`config.mk`:
```
export PLATFORM = ihp-sg13g2
export DESIGN_NAME = ssled_capture
export DESIGN_NICKNAME = d
export VERILOG_FILES = /design/src/rtl/ssled_capture.sv
export SDC_FILE = /design/constraint.sdc
export NUM_CORES = 1
export LEC_CHECK = 0
export BUFFER_PORTS_ARGS = -buffer_cell sg13g2_buf_2
export CAP_MARGIN = 30
export CORE_MARGIN = 35
export CORE_UTILIZATION = 40
export CTS_BUF_LIST = sg13g2_buf_8
export DETAILED_ROUTE_END_ITERATION = 12
export PLACE_DENSITY = 0.58
export SYNTH_ARGS = -nofsm -noshare
export SYNTH_HDL_FRONTEND = slang
export SYNTH_SLANG_ARGS = --single-unit
export TNS_END_PERCENT = 20
```
`constraint.sdc`:
```
create_clock -name clk_disp -period 3.1 [get_ports clk_disp]
set_input_delay 0.465 -clock clk_disp [delete_from_list [all_inputs] [get_ports clk_disp]]
set_output_delay 0.465 -clock clk_disp [all_outputs]
set_load 0.02 [all_outputs]
```
`src/rtl/ssled_capture.sv`:
```
// Receive side of the four-digit seven-segment scan bus: samples seg/an,
// rebuilds and glitch-filters whole frames, and reports the score.
module ssled_capture #(
    parameter int TIMEOUT = 64
) (
    input  logic        clk_disp,
    input  logic        rst,
    input  logic [6:0]  seg,
    input  logic [3:0]  an,
    output logic [15:0] score_bcd,
    output logic [13:0] score_bin,
    output logic        score_valid,
    output logic        score_changed,
    output logic        stale,
    output logic        seg_err,
    output logic        an_err
);

    localparam int CW = $clog2(TIMEOUT + 1);
    localparam logic [CW-1:0] T_MAX = CW'(TIMEOUT);
    localparam logic [CW-1:0] T_PRE = CW'(TIMEOUT - 1);

    logic [6:0]    seg_q;
    logic [3:0]    an_q;
    logic [3:0]    sel;
    logic          an_idle;
    logic          an_one;
    logic          an_multi;
    logic [3:0]    dig;
    logic          dig_ok;
    logic          cap_ok;
    logic          cap_bad;
    logic [3:0]    mask;
    logic [3:0]    mask_nx;
    logic          frame_done;
    logic [15:0]   cand;
    logic [15:0]   full_frame;
    logic [15:0]   last_frame;
    logic          last_ok;
    logic          cm_valid;
    logic          c1_valid;
    logic [15:0]   c1_frame;
    logic [13:0]   p_hi;
    logic [6:0]    p_lo;
    logic [13:0]   p_hi_nx;
    logic [6:0]    p_lo_nx;
    logic [CW-1:0] cnt;

    // S0: plain input registers
    always_ff @(posedge clk_disp or posedge rst) begin
        if (rst) begin
            seg_q <= 7'h7f;
            an_q  <= 4'hf;
        end else begin
            seg_q <= seg;
            an_q  <= an;
        end
    end

    always_comb begin
        dig_ok = 1'b1;
        dig    = 4'd0;
        case (seg_q)
            7'b1000000: dig = 4'd0;
            7'b1111001: dig = 4'd1;
            7'b0100100: dig = 4'd2;
            7'b0110000: dig = 4'd3;
            7'b0011001: dig = 4'd4;
            7'b0010010: dig = 4'd5;
            7'b0000010: dig = 4'd6;
            7'b1111000: dig = 4'd7;
            7'b0000000: dig = 4'd8;
            7'b0010000: dig = 4'd9;
            default:    dig_ok = 1'b0;
        endcase
    end

    // sel is one-hot exactly when a single anode is low
    assign sel      = ~an_q;
    assign an_idle  = (sel == 4'd0);
    assign an_one   = !an_idle && ((sel & (sel - 4'd1)) == 4'd0);
    assign an_multi = !an_idle && !an_one;
    assign cap_ok   = an_one && dig_ok;
    assign cap_bad  = an_one && !dig_ok;

    assign mask_nx    = mask | sel;
    assign frame_done = cap_ok && (mask_nx == 4'hf);

    always_comb begin
        full_frame = cand;
        for (int i = 0; i < 4; i++) begin
            if (sel[i]) full_frame[4*i +: 4] = dig;
        end
    end

    // S1: slot capture, frame assembly and two-frame glitch filter
    always_ff @(posedge clk_disp or posedge rst) begin
        if (rst) begin
            mask       <= 4'd0;
            cand       <= 16'd0;
            last_frame <= 16'd0;
            last_ok    <= 1'b0;
            cm_valid   <= 1'b0;
            seg_err    <= 1'b0;
            an_err     <= 1'b0;
        end else begin
            seg_err  <= cap_bad;
            an_err   <= an_multi;
            cm_valid <= 1'b0;
            if (an_multi || cap_bad) begin
                mask    <= 4'd0;
                last_ok <= 1'b0;
            end else if (cap_ok) begin
                cand <= full_frame;
                if (frame_done) begin
                    mask       <= 4'd0;
                    last_frame <= full_frame;
                    last_ok    <= 1'b1;
                    cm_valid   <= last_ok && (last_frame == full_frame);
                end else begin
                    mask <= mask_nx;
                end
            end
        end
    end

    assign p_hi_nx = {10'd0, last_frame[15:12]} * 14'd1000
                   + {10'd0, last_frame[11:8]} * 14'd100;
    assign p_lo_nx = {3'd0, last_frame[7:4]} * 7'd10
                   + {3'd0, last_frame[3:0]};

    // C1: last_frame still holds the committed frame on this edge
    always_ff @(posedge clk_disp or posedge rst) begin
        if (rst) begin
            c1_valid <= 1'b0;
            c1_frame <= 16'd0;
            p_hi     <= 14'd0;
            p_lo     <= 7'd0;
        end else begin
            c1_valid <= cm_valid;
            if (cm_valid) begin
                c1_frame <= last_frame;
                p_hi     <= p_hi_nx;
                p_lo     <= p_lo_nx;
            end
        end
    end

    // C2: publish
    always_ff @(posedge clk_disp or posedge rst) begin
        if (rst) begin
            score_bcd     <= 16'd0;
            score_bin     <= 14'd0;
            score_valid   <= 1'b0;
            score_changed <= 1'b0;
        end else begin
            score_valid   <= c1_valid;
            score_changed <= c1_valid && (c1_frame != score_bcd);
            if (c1_valid) begin
                score_bcd <= c1_frame;
                score_bin <= p_hi + {7'd0, p_lo};
            end
        end
    end

    // stale is sticky from reset until the first commit
    always_ff @(posedge clk_disp or posedge rst) begin
        if (rst) begin
            cnt   <= '0;
            stale <= 1'b1;
        end else if (c1_valid) begin
            cnt   <= '0;
            stale <= 1'b0;
        end else begin
            if (cnt != T_MAX) cnt <= cnt + 1'b1;
            if (cnt == T_PRE) stale <= 1'b1;
        end
    end

endmodule

```
After elaboration in Yosys (flattened, before gate mapping)
Cells that the tools add are included.
Word-level totals
  register bits: 129
  input bits: 13
  logic and storage cells: 86
Cells by class
  $add $sub $neg: 5
  $mul: 3
  equality and inequality tests: 14
  muxes and demuxes: 19
  bitwise operators: 4
  reductions and logical operators: 22
Operators by type and width (count)
  one-hot mux 4 bit (9 select lines): 1
  2-to-1 mux 4 bit: 7
  == test 7 x 5 -> 1 bit (second input constant): 3
  == test 7 x 6 -> 1 bit (second input constant): 3
  == test 7 bit (second input constant): 3
  == test 16 bit: 1
  inequality test 16 bit: 1
  adder 14 x 11 -> 14 bit: 1
  adder 14 x 7 -> 14 bit: 1
  2-to-1 mux 7 bit: 2
  multiplier 4 x 7 -> 11 bit (second input constant): 1
  OR reduction 10 bit: 1
  multiplier 4 x 5 -> 9 bit (second input constant): 1
  2-to-1 mux 1 bit: 9
  zero test 4 bit: 2
  nonzero test 2 bit: 4
  adder 7 x 1 -> 7 bit (second input constant): 1
  adder 7 x 4 -> 7 bit: 1
  == test 7 x 2 -> 1 bit (second input constant): 1
  logical AND 1 bit: 7
  zero test 7 bit: 1
  inequality test 7 bit (second input constant): 1
  multiplier 4 x 3 -> 6 bit (second input constant): 1
  bitwise AND 4 bit: 1
  9 further kinds: 12

Logic depth before layout (Yosys ltp)
Gate-level depths: netlist (run 1).
  depth in word-level cells: 10
  mapped depth: 10
  gate-level depth less buffers: 8

Worst setup path after synthesis (run 1)
No wires, ideal clock.
  kind: reg-to-reg
  from: register last_frame[13]
  to: register p_hi[12]
  library setup time: 121 ps
  data arrival time: 1432 ps
  data required time: 2979 ps
  slack: 1547 ps
  cell stages (with the launch flop): 10
  buffers on the path: 1
  period minus slack after synthesis: 1553 ps
  path through: dfrbpq_1 > buf_8 > xnor2_1 > xnor2_1 > a221oi_1 > or4_1 > a221oi_1 > o21ai_1 > nor3_1 > nand3b_1
On the way
  word-level cells in the longest chain between the ends: 2
Ends and longest elaborated chain
  start: declaration: RTL line 38  | logic [15:0] last_frame;
  start signal: assignment: RTL line 117  | last_frame <= full_frame;
  multiplier 4 x 7 -> 11 bit: RTL line 127  | assign p_hi_nx = {10'd0, last_frame[15:12]} * 14'd1000
  adder 14 x 11 -> 14 bit: RTL line 128  | + {10'd0, last_frame[11:8]} * 14'd100;
  end signal: assignment: RTL line 143  | p_hi <= p_hi_nx;
  end: declaration: RTL line 43  | logic [13:0] p_hi;
Every way passes these cells.
A chain may end at the register's enable or synchronous reset.

Worst setup path after layout (run 1)
  from: register seg_q[0]
  to: register last_frame[12]
On the way
  word-level cells in the longest chain between the ends: 8
  elaborated cells on any way between the ends: 21
  classes of those cells: 9 x eq/ne; 3 x mux; 1 x bitwise; 8 x reduce/logical
Ends and longest elaborated chain
  start: declaration: RTL line 23  | logic [6:0] seg_q;
  start signal: assignment: RTL line 55  | seg_q <= seg;
  == test 7 x 5 -> 1 bit, or another cell as far along: RTL line 63  | case (seg_q)
  OR reduction 10 bit (no line)
  2-to-1 mux 1 bit: RTL line 63
  zero test 1 bit: RTL line 84  | assign cap_bad = an_one && !dig_ok;
  logical AND 1 bit: RTL line 84
  logical OR 1 bit: RTL line 110  | if (an_multi || cap_bad) begin
  inverter 1 bit (no line)
  AND reduction 3 bit (no line)
Parallel ways exist; a longest one is shown, timed or not.

==> impl_metrics.py, run 1 <==
metrics = {
    "setup_path": {
        "worst_path_dominant_cell_family": "simple AND/OR/NAND/NOR gates",
        "cp-start-kind": "flop",
        "cp_cell_sequence": "nand3_1 > nor4_1 > nor4_1 > nor2_1 > and2_1 > buf_1 > buf_1 > mux2_1",
        "critPathBufInv": 2,
        "cp.required_ns": 3.28,
        "endpoint_kind": "flop",
        "slowest_delay_ns": 0.27,
        "worstPathArrival_ns": 2.14,
        "path_max_fanout": 8,
        "cpMaxStageDelayCell": "buf_1",
        "worstSetupPathType": "reg2reg",
    },
    "drt": {
        "antenna_left": 0,
        "dr_wl_metal3_um": 9320,
        "metal2Wirelength_um": 10400,
        "firstDrtPassIters": 4,
        "routed_wl_um": 20200,
        "maxUsedRoutingLayer": "Metal5",
        "metal4RoutedLength_um": 423,
        "vias_per_cell": 6.17,
        "vias": 4714,
        "drt_iter0_markers": 203,
        "post_drt_wl_per_cell_um": 26.4,
        "drc_errors": 0,
    },
    "clock_tree": {
        "cts_tree": "done",
        "cts_buffers": 49,
        "htree_levels": 5,
        "holdBufCountCts": 0,
        "clockBufferDepth": 3,
        "clk_pin_slew_ns": 0.02,
        "clkSinkCount": 124,
        "cts_root_buffer": "buf_8",
        "clock_latency_ns": 0.30,
        "post_cts_resized": 0,
        "postCtsSetupBuffers": 0,
    },
    "final_layout": {
        "layout_commonest_cell": "dfrbpq_1",
        "antennaDiodeCount": 0,
        "final_util": 0.472,
        "final_cell_mix": "dfrbpq_1, mux2_1, nor2_1",
        "drive_gt1_frac": 0.126,
        "final_cell_area_um2": 13500,
        "regArea_um2": 6070,
        "nNetsFinal": 775,
        "fill_cells": 1671,
        "multi_input_area_um2": 5260,
        "layout.cells.non_filler": 764,
        "synthToLayoutAreaGrowth_pct": 13.6,
    },
    "floorplan": {
        "initial_core_util": 0.415,
        "core_um2": 28700,
        "floorplan.rows": 44,
        "dieHeight_um": 242,
        "io_pins": 48,
        "tap-cell-count": 0,
        "die_width_um": 242,
        "die_area_um2": 58800,
    },
    "run_status": {
        "status": "complete, but fails checks",
        "violations": "fanout limit",
    },
    "pwr": {
        "seqPwrFrac": 0.548,
        "vdd_drop_max_uv": 4690,
        "p_per_area_nw_per_um2": 302,
        "sw_frac_of_total": 0.156,
        "p_leak_uw": 1.02,
        "p_int_uw": 3440,
        "power_frac_clock": 0.412,
        "total_power_uw": 4080,
        "p_comb_frac": 0.040,
        "power.net_switching_uw": 638,
    },
    "synth": {
        "synth_area_um2": 11900,
        "avgSynthCellArea_um2": 18.1,
        "synth-xor-area-share": 0.106,
        "yosys.area_share.simple": 0.138,
        "yosys.area.top_type": "dfrbpq_1",
        "yosysSeqAreaShare": 0.510,
        "yosysWarningCount": 1,
        "synth_compound_area_frac": 0.0750,
        "synthMuxAreaShare": 0.123,
        "synth_area_leaders": "dfrbpq_1, mux2_1, xnor2_1",
        "synthesis.nets": 669,
        "synth_cells": 656,
        "synth_top_area_frac": 0.510,
        "synth_comb_area_leader": "simple AND/OR/NAND/NOR gates",
        "synth.distinct_cells": 28,
        "synth_seq_cells": 124,
    },
    "sta": {
        "tightest_slew_ns": 0.509,
        "setup_tns_ns": 0,
        "slew-limit-headroom": 0.797,
        "fin_crit_sh": 0.632,
        "period_minus_slack_ns": 1.96,
        "max_freq_mhz": 510,
        "skew_ns": 0.00478,
        "rsz0062_at_grt": "no",
        "finalHoldViolCount": 0,
        "setup_viol": 0,
        "drv_fanout": 1,
        "maxSlewViolCount": 0,
    },
    "hold_path": {
        "hp-class": "in2reg",
    },
    "place": {
        "gp_congestion": 0.500,
        "placed_cells": 711,
        "io_buffer_count": 47,
        "dpl-instance-area_um2": 12300,
        "place_hpwl_um": 15300,
    },
    "global_routing": {
        "grt_max_degree": 17,
        "grt_overflow": 0,
        "grt_usage": 0.0463,
        "grt_pass1_wl_um": 31800,
        "antenna_found_initial": 0,
        "grt_pass1_vias": 4914,
    },
    "flow_run": {
        "cap_violations": 0,
    },
}
cell usage after synthesis:
cell / instances
a22oi_1: 6
nand3b_1: 3
mux2_1: 81
o21ai_1: 33
a21o_1: 5
and2_1: 10
nand4_1: 10
or2_1: 7
nand2b_1: 7
xnor2_1: 63
dfrbpq_1: 124
nor4_1: 7
buf_4: 2
and3_1: 1
buf_8: 1
inv_1: 30
nor3_1: 12
xor2_1: 24
nor2_1: 72
a21oi_1: 40
nand3_1: 11
buf_1: 39
buf_2: 7
nand2_1: 35
nor2b_1: 12
or3_1: 6
a221oi_1: 7
or4_1: 1
kinds of logic (layout without fill, tap and decap cells):
group | after synthesis | after routing
compound gates | 91 | 91
xor+xnor | 87 | 87
buf+inv | 79 | 187
flops | 124 | 124
mux | 81 | 81
simple gates | 194 | 194
stage by stage:
| stage | hold WS [ns] | setup slack [ns] |
|---|---|---|
| detailed placement | 0.283 | 1.17 |
| floorplan | 0.191 | 0.305 |
| CTS | 0.248 | 1.16 |
| global route | 0.236 | 0.978 |
| global placement | 0.273 | 1.27 |
| finish | 0.272 | 1.14 |
final timing paths:
check,from,end,slack (ns),cells past startpoint
max,seg_q[0],last_frame[12],1.14,8
min,an[1],an_q[1],0.27,2
max reg2reg,seg_q[0],last_frame[12],1.14,8
min reg2reg,cand[6],cand[6],0.29,2
max in group asynchronous,rst,score_bin[5],1.82,5
min in group asynchronous,rst,c1_frame[2],0.49,2
flip-flops by register name, summed over array words and instances, names as in the netlist:
signal	cells
an_err	1
an_q	4
c1_frame	16
c1_valid	1
cand	16
cm_valid	1
cnt	7
last_frame	16
last_ok	1
mask	4
p_hi	11
p_lo	6
score_bcd	16
score_bin	13
score_changed	1
score_valid	1
seg_err	1
seg_q	7
stale	1
cell type report:
cell class / instances / share of cell area
inverters: 30 / 0.0121
repair buffers: 104 / 0.0621
flip-flops and latches: 124 / 0.449
clock buffers: 49 / 0.0855
multi-input cells: 453 / 0.389
clock inverters: 4 / 0.00161
metal layers:
metal | GRT usage | vias up
Metal5 | 0 | -
Metal4 | 0 | 3
Metal3 | 0.0772 | 75
Metal2 | 0.111 | 2118
Metal1 | - | 2518
power groups by stage:
stage | Sequential, uW | Clock, uW | Combinational (uW)
after global routing | 2240 | 1780 | 182
final | 2230 | 1680 | 163
after global placement | 2250 | 0 | 161
after floorplan | 2250 | 0 | 129
after CTS | 2230 | 1700 | 165
after detailed placement | 2250 | 0 | 163
worst register-to-register path: cells and delay by family, from the launching register on:
kind | cells | stage delay (ns)
muxes | 1 | 0.22
and+or+nand+nor | 5 | 0.91
buffers and inverters | 2 | 0.48
DFF | 1 | 0.23
(Power assumes the default switching activity.)
==> inputs of run 2 (changes only) <==
- ABC_AREA: not set -> 1
- PLACE_DENSITY: 0.58 -> 0.6
- clock period: 3.1 -> 1.73 ns (I/O delays scaled with it)
==> impl_metrics.py, run 2 <==
metrics = {
    "global_routing": {
        "grt_pass1_wl_um": 33100,
        "grt_usage": 0.0482,
        "grt_max_degree": 17,
        "grt_pass1_vias": 5173,
        "grt_overflow": 0,
        "antenna_found_initial": 0,
    },
    "pwr": {
        "vdd_drop_max_uv": 6990,
        "p_per_area_nw_per_um2": 560,
        "p_leak_uw": 1.01,
        "total_power_uw": 7480,
    },
    "final_layout": {
        "fill_cells": 1698,
        "nNetsFinal": 872,
        "final_util": 0.471,
        "layout_commonest_cell": "dfrbpq_1",
        "final_cell_mix": "dfrbpq_1, nand2_1, inv_1",
        "drive_gt1_frac": 0.173,
        "final_cell_area_um2": 13400,
        "synthToLayoutAreaGrowth_pct": 14.8,
        "antennaDiodeCount": 0,
    },
    "floorplan": {
        "dieHeight_um": 241,
        "floorplan.rows": 44,
        "core_um2": 28300,
        "io_pins": 48,
        "die_width_um": 241,
        "die_area_um2": 57900,
        "tap-cell-count": 0,
        "initial_core_util": 0.411,
    },
    "setup_path": {
        "cp_cell_sequence": "nand3_1 > nor2b_2 > inv_1 > nor3_2 > a21oi_1 > nor2_2 > nor3_2 > nand2_2 > nand2_2 > nor2b_2 > buf_1 > o21ai_1 > nor2_1 > nand3_1 > nor2b_2",
        "worstPathArrival_ns": 1.80,
        "cp-start-kind": "flop",
        "path_max_fanout": 7,
        "worstSetupPathType": "reg2reg",
        "slowest_delay_ns": 0.21,
        "cp.required_ns": 1.91,
        "endpoint_kind": "flop",
        "r2r.worst_path.cells": 15,
        "crit_top_cell": "nor2b_2",
        "cpMaxStageDelayCell": "dfrbpq_1",
    },
    "run_status": {
        "violations": "fanout limit",
        "status": "complete, but fails checks",
    },
    "sta": {
        "maxSlewViolCount": 0,
        "fin_crit_sh": 0.938,
        "setup_viol": 0,
        "drv_fanout": 1,
        "fin_ws_ns": 0.108,
        "finalHoldViolCount": 0,
        "rsz0062_at_grt": "no",
        "setup_tns_ns": 0,
        "slew-limit-headroom": 0.892,
        "skew_ns": 0.00706,
        "period_minus_slack_ns": 1.62,
        "tightest_slew_ns": 0.271,
        "max_freq_mhz": 616,
    },
    "synth": {
        "avgSynthCellArea_um2": 16.0,
        "yosysWarningCount": 1,
        "synthesis.nets": 741,
        "synth_top_area_frac": 0.522,
        "synth_common_cells": "dfrbpq_1, nand2_1, inv_1",
        "synthMostInstantiatedCell": "dfrbpq_1",
        "synth_area_leaders": "dfrbpq_1, nand2_1, a21oi_1",
        "yosys.area.top_type": "dfrbpq_1",
        "synth_seq_cells": 124,
        "synth_area_um2": 11600,
        "synth_cells": 728,
        "ys.flop_type": "dfrbpq_1",
        "synth.distinct_cells": 30,
        "yosysSeqAreaShare": 0.522,
    },
    "place": {
        "place_ws_ns": 0.101,
        "dpl-instance-area_um2": 12100,
        "io_buffer_count": 47,
        "place_hpwl_um": 15800,
        "gp_congestion": 0.506,
    },
    "drt": {
        "drt_iter0_markers": 198,
        "drc_errors": 0,
        "vias": 5053,
        "routed_wl_um": 20400,
        "antenna_left": 0,
        "post_drt_wl_per_cell_um": 23.7,
        "firstDrtPassIters": 4,
        "vias_per_cell": 5.87,
    },
    "hold_path": {
        "min_path_cells": 2,
        "hp-class": "in2reg",
    },
    "clock_tree": {
        "clk_pin_slew_ns": 0.02,
        "clkSinkCount": 124,
        "cts_root_buffer": "buf_8",
        "htree_levels": 5,
        "clock_latency_ns": 0.30,
        "cts_tree": "done",
        "clockBufferDepth": 3,
        "cts_buffers": 49,
    },
    "flow_run": {
        "cap_violations": 0,
    },
}
run 2: cell types whose count changed after synthesis, sizes merged, moves of 8 or more:
cell / delta
a21oi: +33
and2: -8
buf: -15
inv: +58
mux2: -65
nand2: +72
nor2: +12
o21ai: +34
xnor2: -34
run 2: routing by layer:
layer / track usage / routed length (um) / share of wire / vias up
Metal5: 0 / 0 / 0 / -
Metal4: 0 / 395 / 0.019 / 0
Metal3: 0.0838 / 9760 / 0.48 / 78
Metal2: 0.111 / 10300 / 0.50 / 2269
Metal1: - / - / - / 2706
run 2: path summary, 6_finish.rpt:
path / slack (ns) / from / end
max in group asynchronous: 0.95 / rst / c1_frame[6]
min in group asynchronous: 0.41 / rst / p_hi[10]
min reg2reg: 0.27 / cnt[0] / cnt[0]
min: 0.07 / an[1] / an_q[1]
max reg2reg: 0.11 / seg_q[0] / cm_valid
max: 0.11 / seg_q[0] / cm_valid
run 2: layout make-up:
| cell class | count | area (um^2) | share of cell area |
|---|---|---|---|
| multi-input combinational | 482 | 4670 | 0.350 |
| clock inverter | 4 | 21.8 | 0.00163 |
| sequential | 124 | 6070 | 0.455 |
| timing repair buffer | 114 | 938 | 0.0702 |
| inverter | 88 | 495 | 0.0371 |
| clock buffer | 49 | 1160 | 0.0865 |
run 2: cell families (layout without fill, tap and decap cells):
logic type	count (synthesis)	after routing	synth area share
flip-flops	124	124	0.522
buffers and inverters	122	255	0.0767
AND/OR/NAND/NOR	265	265	0.192
multiplexers	16	16	0.0249
XOR/XNOR	53	53	0.0661
AO/OA/AOI/OAI	148	148	0.119
run 2: power by group:
part,total (uW),switching [uW],internal [uW]
sequential,4080,50.7,4030
clock,3010,941,2070
combinational,387,230,157
total,7480,1220,6260
run 2: critical path, delay by kind of cell (launching register included):
kind	cells	cell delay (ns)
and+or+nand+nor	11	1.01
AOI/OAI and AO/OA	2	0.12
buffers and inverters	2	0.18
DFF	1	0.21
run 2: timing repair:
action                                 in CTS  in global routing
endpoints found under the hold margin       0                  0
setup endpoints to repair                   0                 12
resized for setup                           0                  1
setup buffers                               0                  6
hold buffers                                0                  0
run 2: per-stage QoR:
stage | cells | hold slack, ns
after floorplan | 728 | 0.191
after global placement | 802 | 0.264
after detailed placement | 802 | 0.268
after CTS | 855 | 0.0413
after global routing | 861 | 0.0255
final | 861 | 0.0667
==> inputs of run 3 (changes only) <==
- CORE_UTILIZATION: 40 -> 55
- PLACE_DENSITY: 0.6 -> 0.79
==> impl_metrics.py, run 3 (synthesis results as in run 2) <==
metrics = {
    "run_status": {
        "status": "complete, but fails checks",
        "violations": "fanout limit",
    },
    "clock_tree": {
        "clock_latency_ns": 0.30,
        "clockBufferDepth": 3,
        "cts_buffers": 49,
        "holdBufCountCts": 0,
        "cts_tree": "done",
        "clk_pin_slew_ns": 0.02,
        "clkSinkCount": 124,
        "cts_root_buffer": "buf_8",
        "htree_levels": 5,
    },
    "sta": {
        "maxSlewViolCount": 0,
        "skew_ns": 0.00701,
        "drv_fanout": 1,
        "rsz0062_at_grt": "yes",
        "fin_crit_sh": 0.924,
        "tightest_slew_ns": 0.265,
        "fin_ws_ns": 0.131,
        "period_minus_slack_ns": 1.60,
        "finalHoldViolCount": 0,
        "max_freq_mhz": 625,
        "setup_viol": 0,
        "setup_tns_ns": 0,
        "slew-limit-headroom": 0.894,
    },
    "setup_path": {
        "worstPathArrival_ns": 1.77,
        "slowest_delay_ns": 0.21,
        "worstReg2RegStart": "seg_q[0]",
        "cp.required_ns": 1.90,
        "cp-start-kind": "flop",
        "reg2reg_to": "cand[5]",
        "crit_start": "seg_q[0]",
        "path_max_fanout": 7,
        "cp_cell_sequence": "nand3_1 > buf_1 > nor2_2 > a22oi_1 > nand2_2 > nor3_2 > nand2_2 > nand2_2 > buf_1 > buf_1 > mux2_1",
        "endpoint_kind": "flop",
        "r2r.worst_path.cells": 11,
        "worstSetupPathType": "reg2reg",
        "rrSetupSlack_ns": 0.13,
        "cpMaxStageDelayCell": "dfrbpq_1",
    },
    "pwr": {
        "p_comb_frac": 0.052,
        "seqPwrFrac": 0.544,
        "power_frac_clock": 0.404,
        "power.net_switching_uw": 1250,
        "vdd_drop_max_uv": 7080,
        "p_per_area_nw_per_um2": 564,
        "p_leak_uw": 0.523,
        "sw_frac_of_total": 0.166,
        "p_int_uw": 6260,
    },
    "global_routing": {
        "grt_pass1_vias": 5059,
        "grt_max_degree": 17,
        "grt_overflow": 0,
        "antenna_found_initial": 0,
        "grt_pass1_wl_um": 32600,
        "grt_usage": 0.0597,
    },
    "drt": {
        "drc_errors": 0,
        "routed_wl_um": 20500,
        "drt_iter0_markers": 401,
        "maxUsedRoutingLayer": "Metal5",
        "metal4RoutedLength_um": 1010,
        "vias": 5252,
        "dr_wl_metal3_um": 8650,
        "metal2Wirelength_um": 10800,
        "vias_per_cell": 6.15,
        "post_drt_wl_per_cell_um": 24.0,
        "antenna_left": 0,
        "firstDrtPassIters": 5,
    },
    "floorplan": {
        "floorplan.rows": 37,
        "tap-cell-count": 0,
        "initial_core_util": 0.574,
        "dieHeight_um": 215,
        "io_pins": 48,
        "core_um2": 20300,
        "die_area_um2": 46400,
        "die_width_um": 215,
    },
    "final_layout": {
        "synthToLayoutAreaGrowth_pct": 14.3,
        "drive_gt1_frac": 0.178,
        "antennaDiodeCount": 0,
        "nNetsFinal": 865,
        "final_cell_mix": "dfrbpq_1, nand2_1, inv_1",
        "layout.cells.non_filler": 854,
        "layout_commonest_cell": "dfrbpq_1",
    },
    "hold_path": {
        "min-delay-start": "an[2]",
        "hold_path_end": "an_q[2]",
        "hp-class": "in2reg",
        "min_path_cells": 2,
    },
    "flow_run": {
        "cap_violations": 0,
    },
    "place": {
        "placed_cells": 796,
        "io_buffer_count": 47,
        "gp_congestion": 0.521,
        "place_ws_ns": 0.0660,
        "place_hpwl_um": 15100,
    },
}
run 3: cell types whose count changed in the layout (fill, tap and decap cells not counted), sizes merged:
| cell | change |
|---|---|
| buf | -7 |
run 3: final cells by class:
class / instances / area, um^2
fill: 979 / 6970
clock inverter: 4 / 21.8
multi-input combinational: 482 / 4680
inverter: 88 / 495
clock buffer: 49 / 1160
timing repair buffer: 107 / 882
sequential: 124 / 6070
run 3: power groups by stage:
stage | registers [uW] | clock network [uW] | logic (uW)
final | 4080 | 3040 | 387
after global routing | 4090 | 3200 | 429
after CTS | 4080 | 3060 | 382
after detailed placement | 4110 | 0 | 380
after global placement | 4100 | 0 | 364
after floorplan | 4090 | 0 | 305
run 3: worst max-delay path: cells and delay by family (launching register included):
family | cells | cell delay, ns
AND/OR/NAND/NOR | 6 | 0.51
AO/OA/AOI/OAI | 1 | 0.14
multiplexers | 1 | 0.19
buffers and inverters | 3 | 0.43
flip-flops | 1 | 0.21
run 3: through the flow:
step | cell area [um^2] | utilization | total power (uW) | hold WS [ns]
floorplan | 11600 | - | 4390 | 0.191
global placement | 12100 | 0.595 | 4470 | 0.261
detailed placement | 12100 | 0.595 | 4490 | 0.273
CTS | 13300 | 0.654 | 7520 | 0.0496
global route | 13300 | 0.656 | 7720 | 0.0416
finish | 13300 | 0.656 | 7500 | 0.0682
run 3: worst max-delay path by stage:
stage	to	cells past startpoint	slack [ns]
after floorplan	an_err	1	0.18
after global placement	last_frame[13]	14	0.21
after detailed placement	last_frame[12]	14	0.07
after CTS	last_frame[12]	14	0.03
after global routing	cm_valid	10	-0.02
final	cand[5]	11	0.13
run 3: per-layer routing:
layer	track usage	vias to the layer above
Metal5	0	-
Metal4	0.000568	5
Metal3	0.0904	195
Metal2	0.155	2362
Metal1	-	2690
run 3: timing repair:
action | in CTS | in global routing
endpoints found under the hold margin | 0 | 0
endpoints found under the setup margin | 0 | 14
gates resized for setup | 0 | 5
setup buffers | 0 | 5
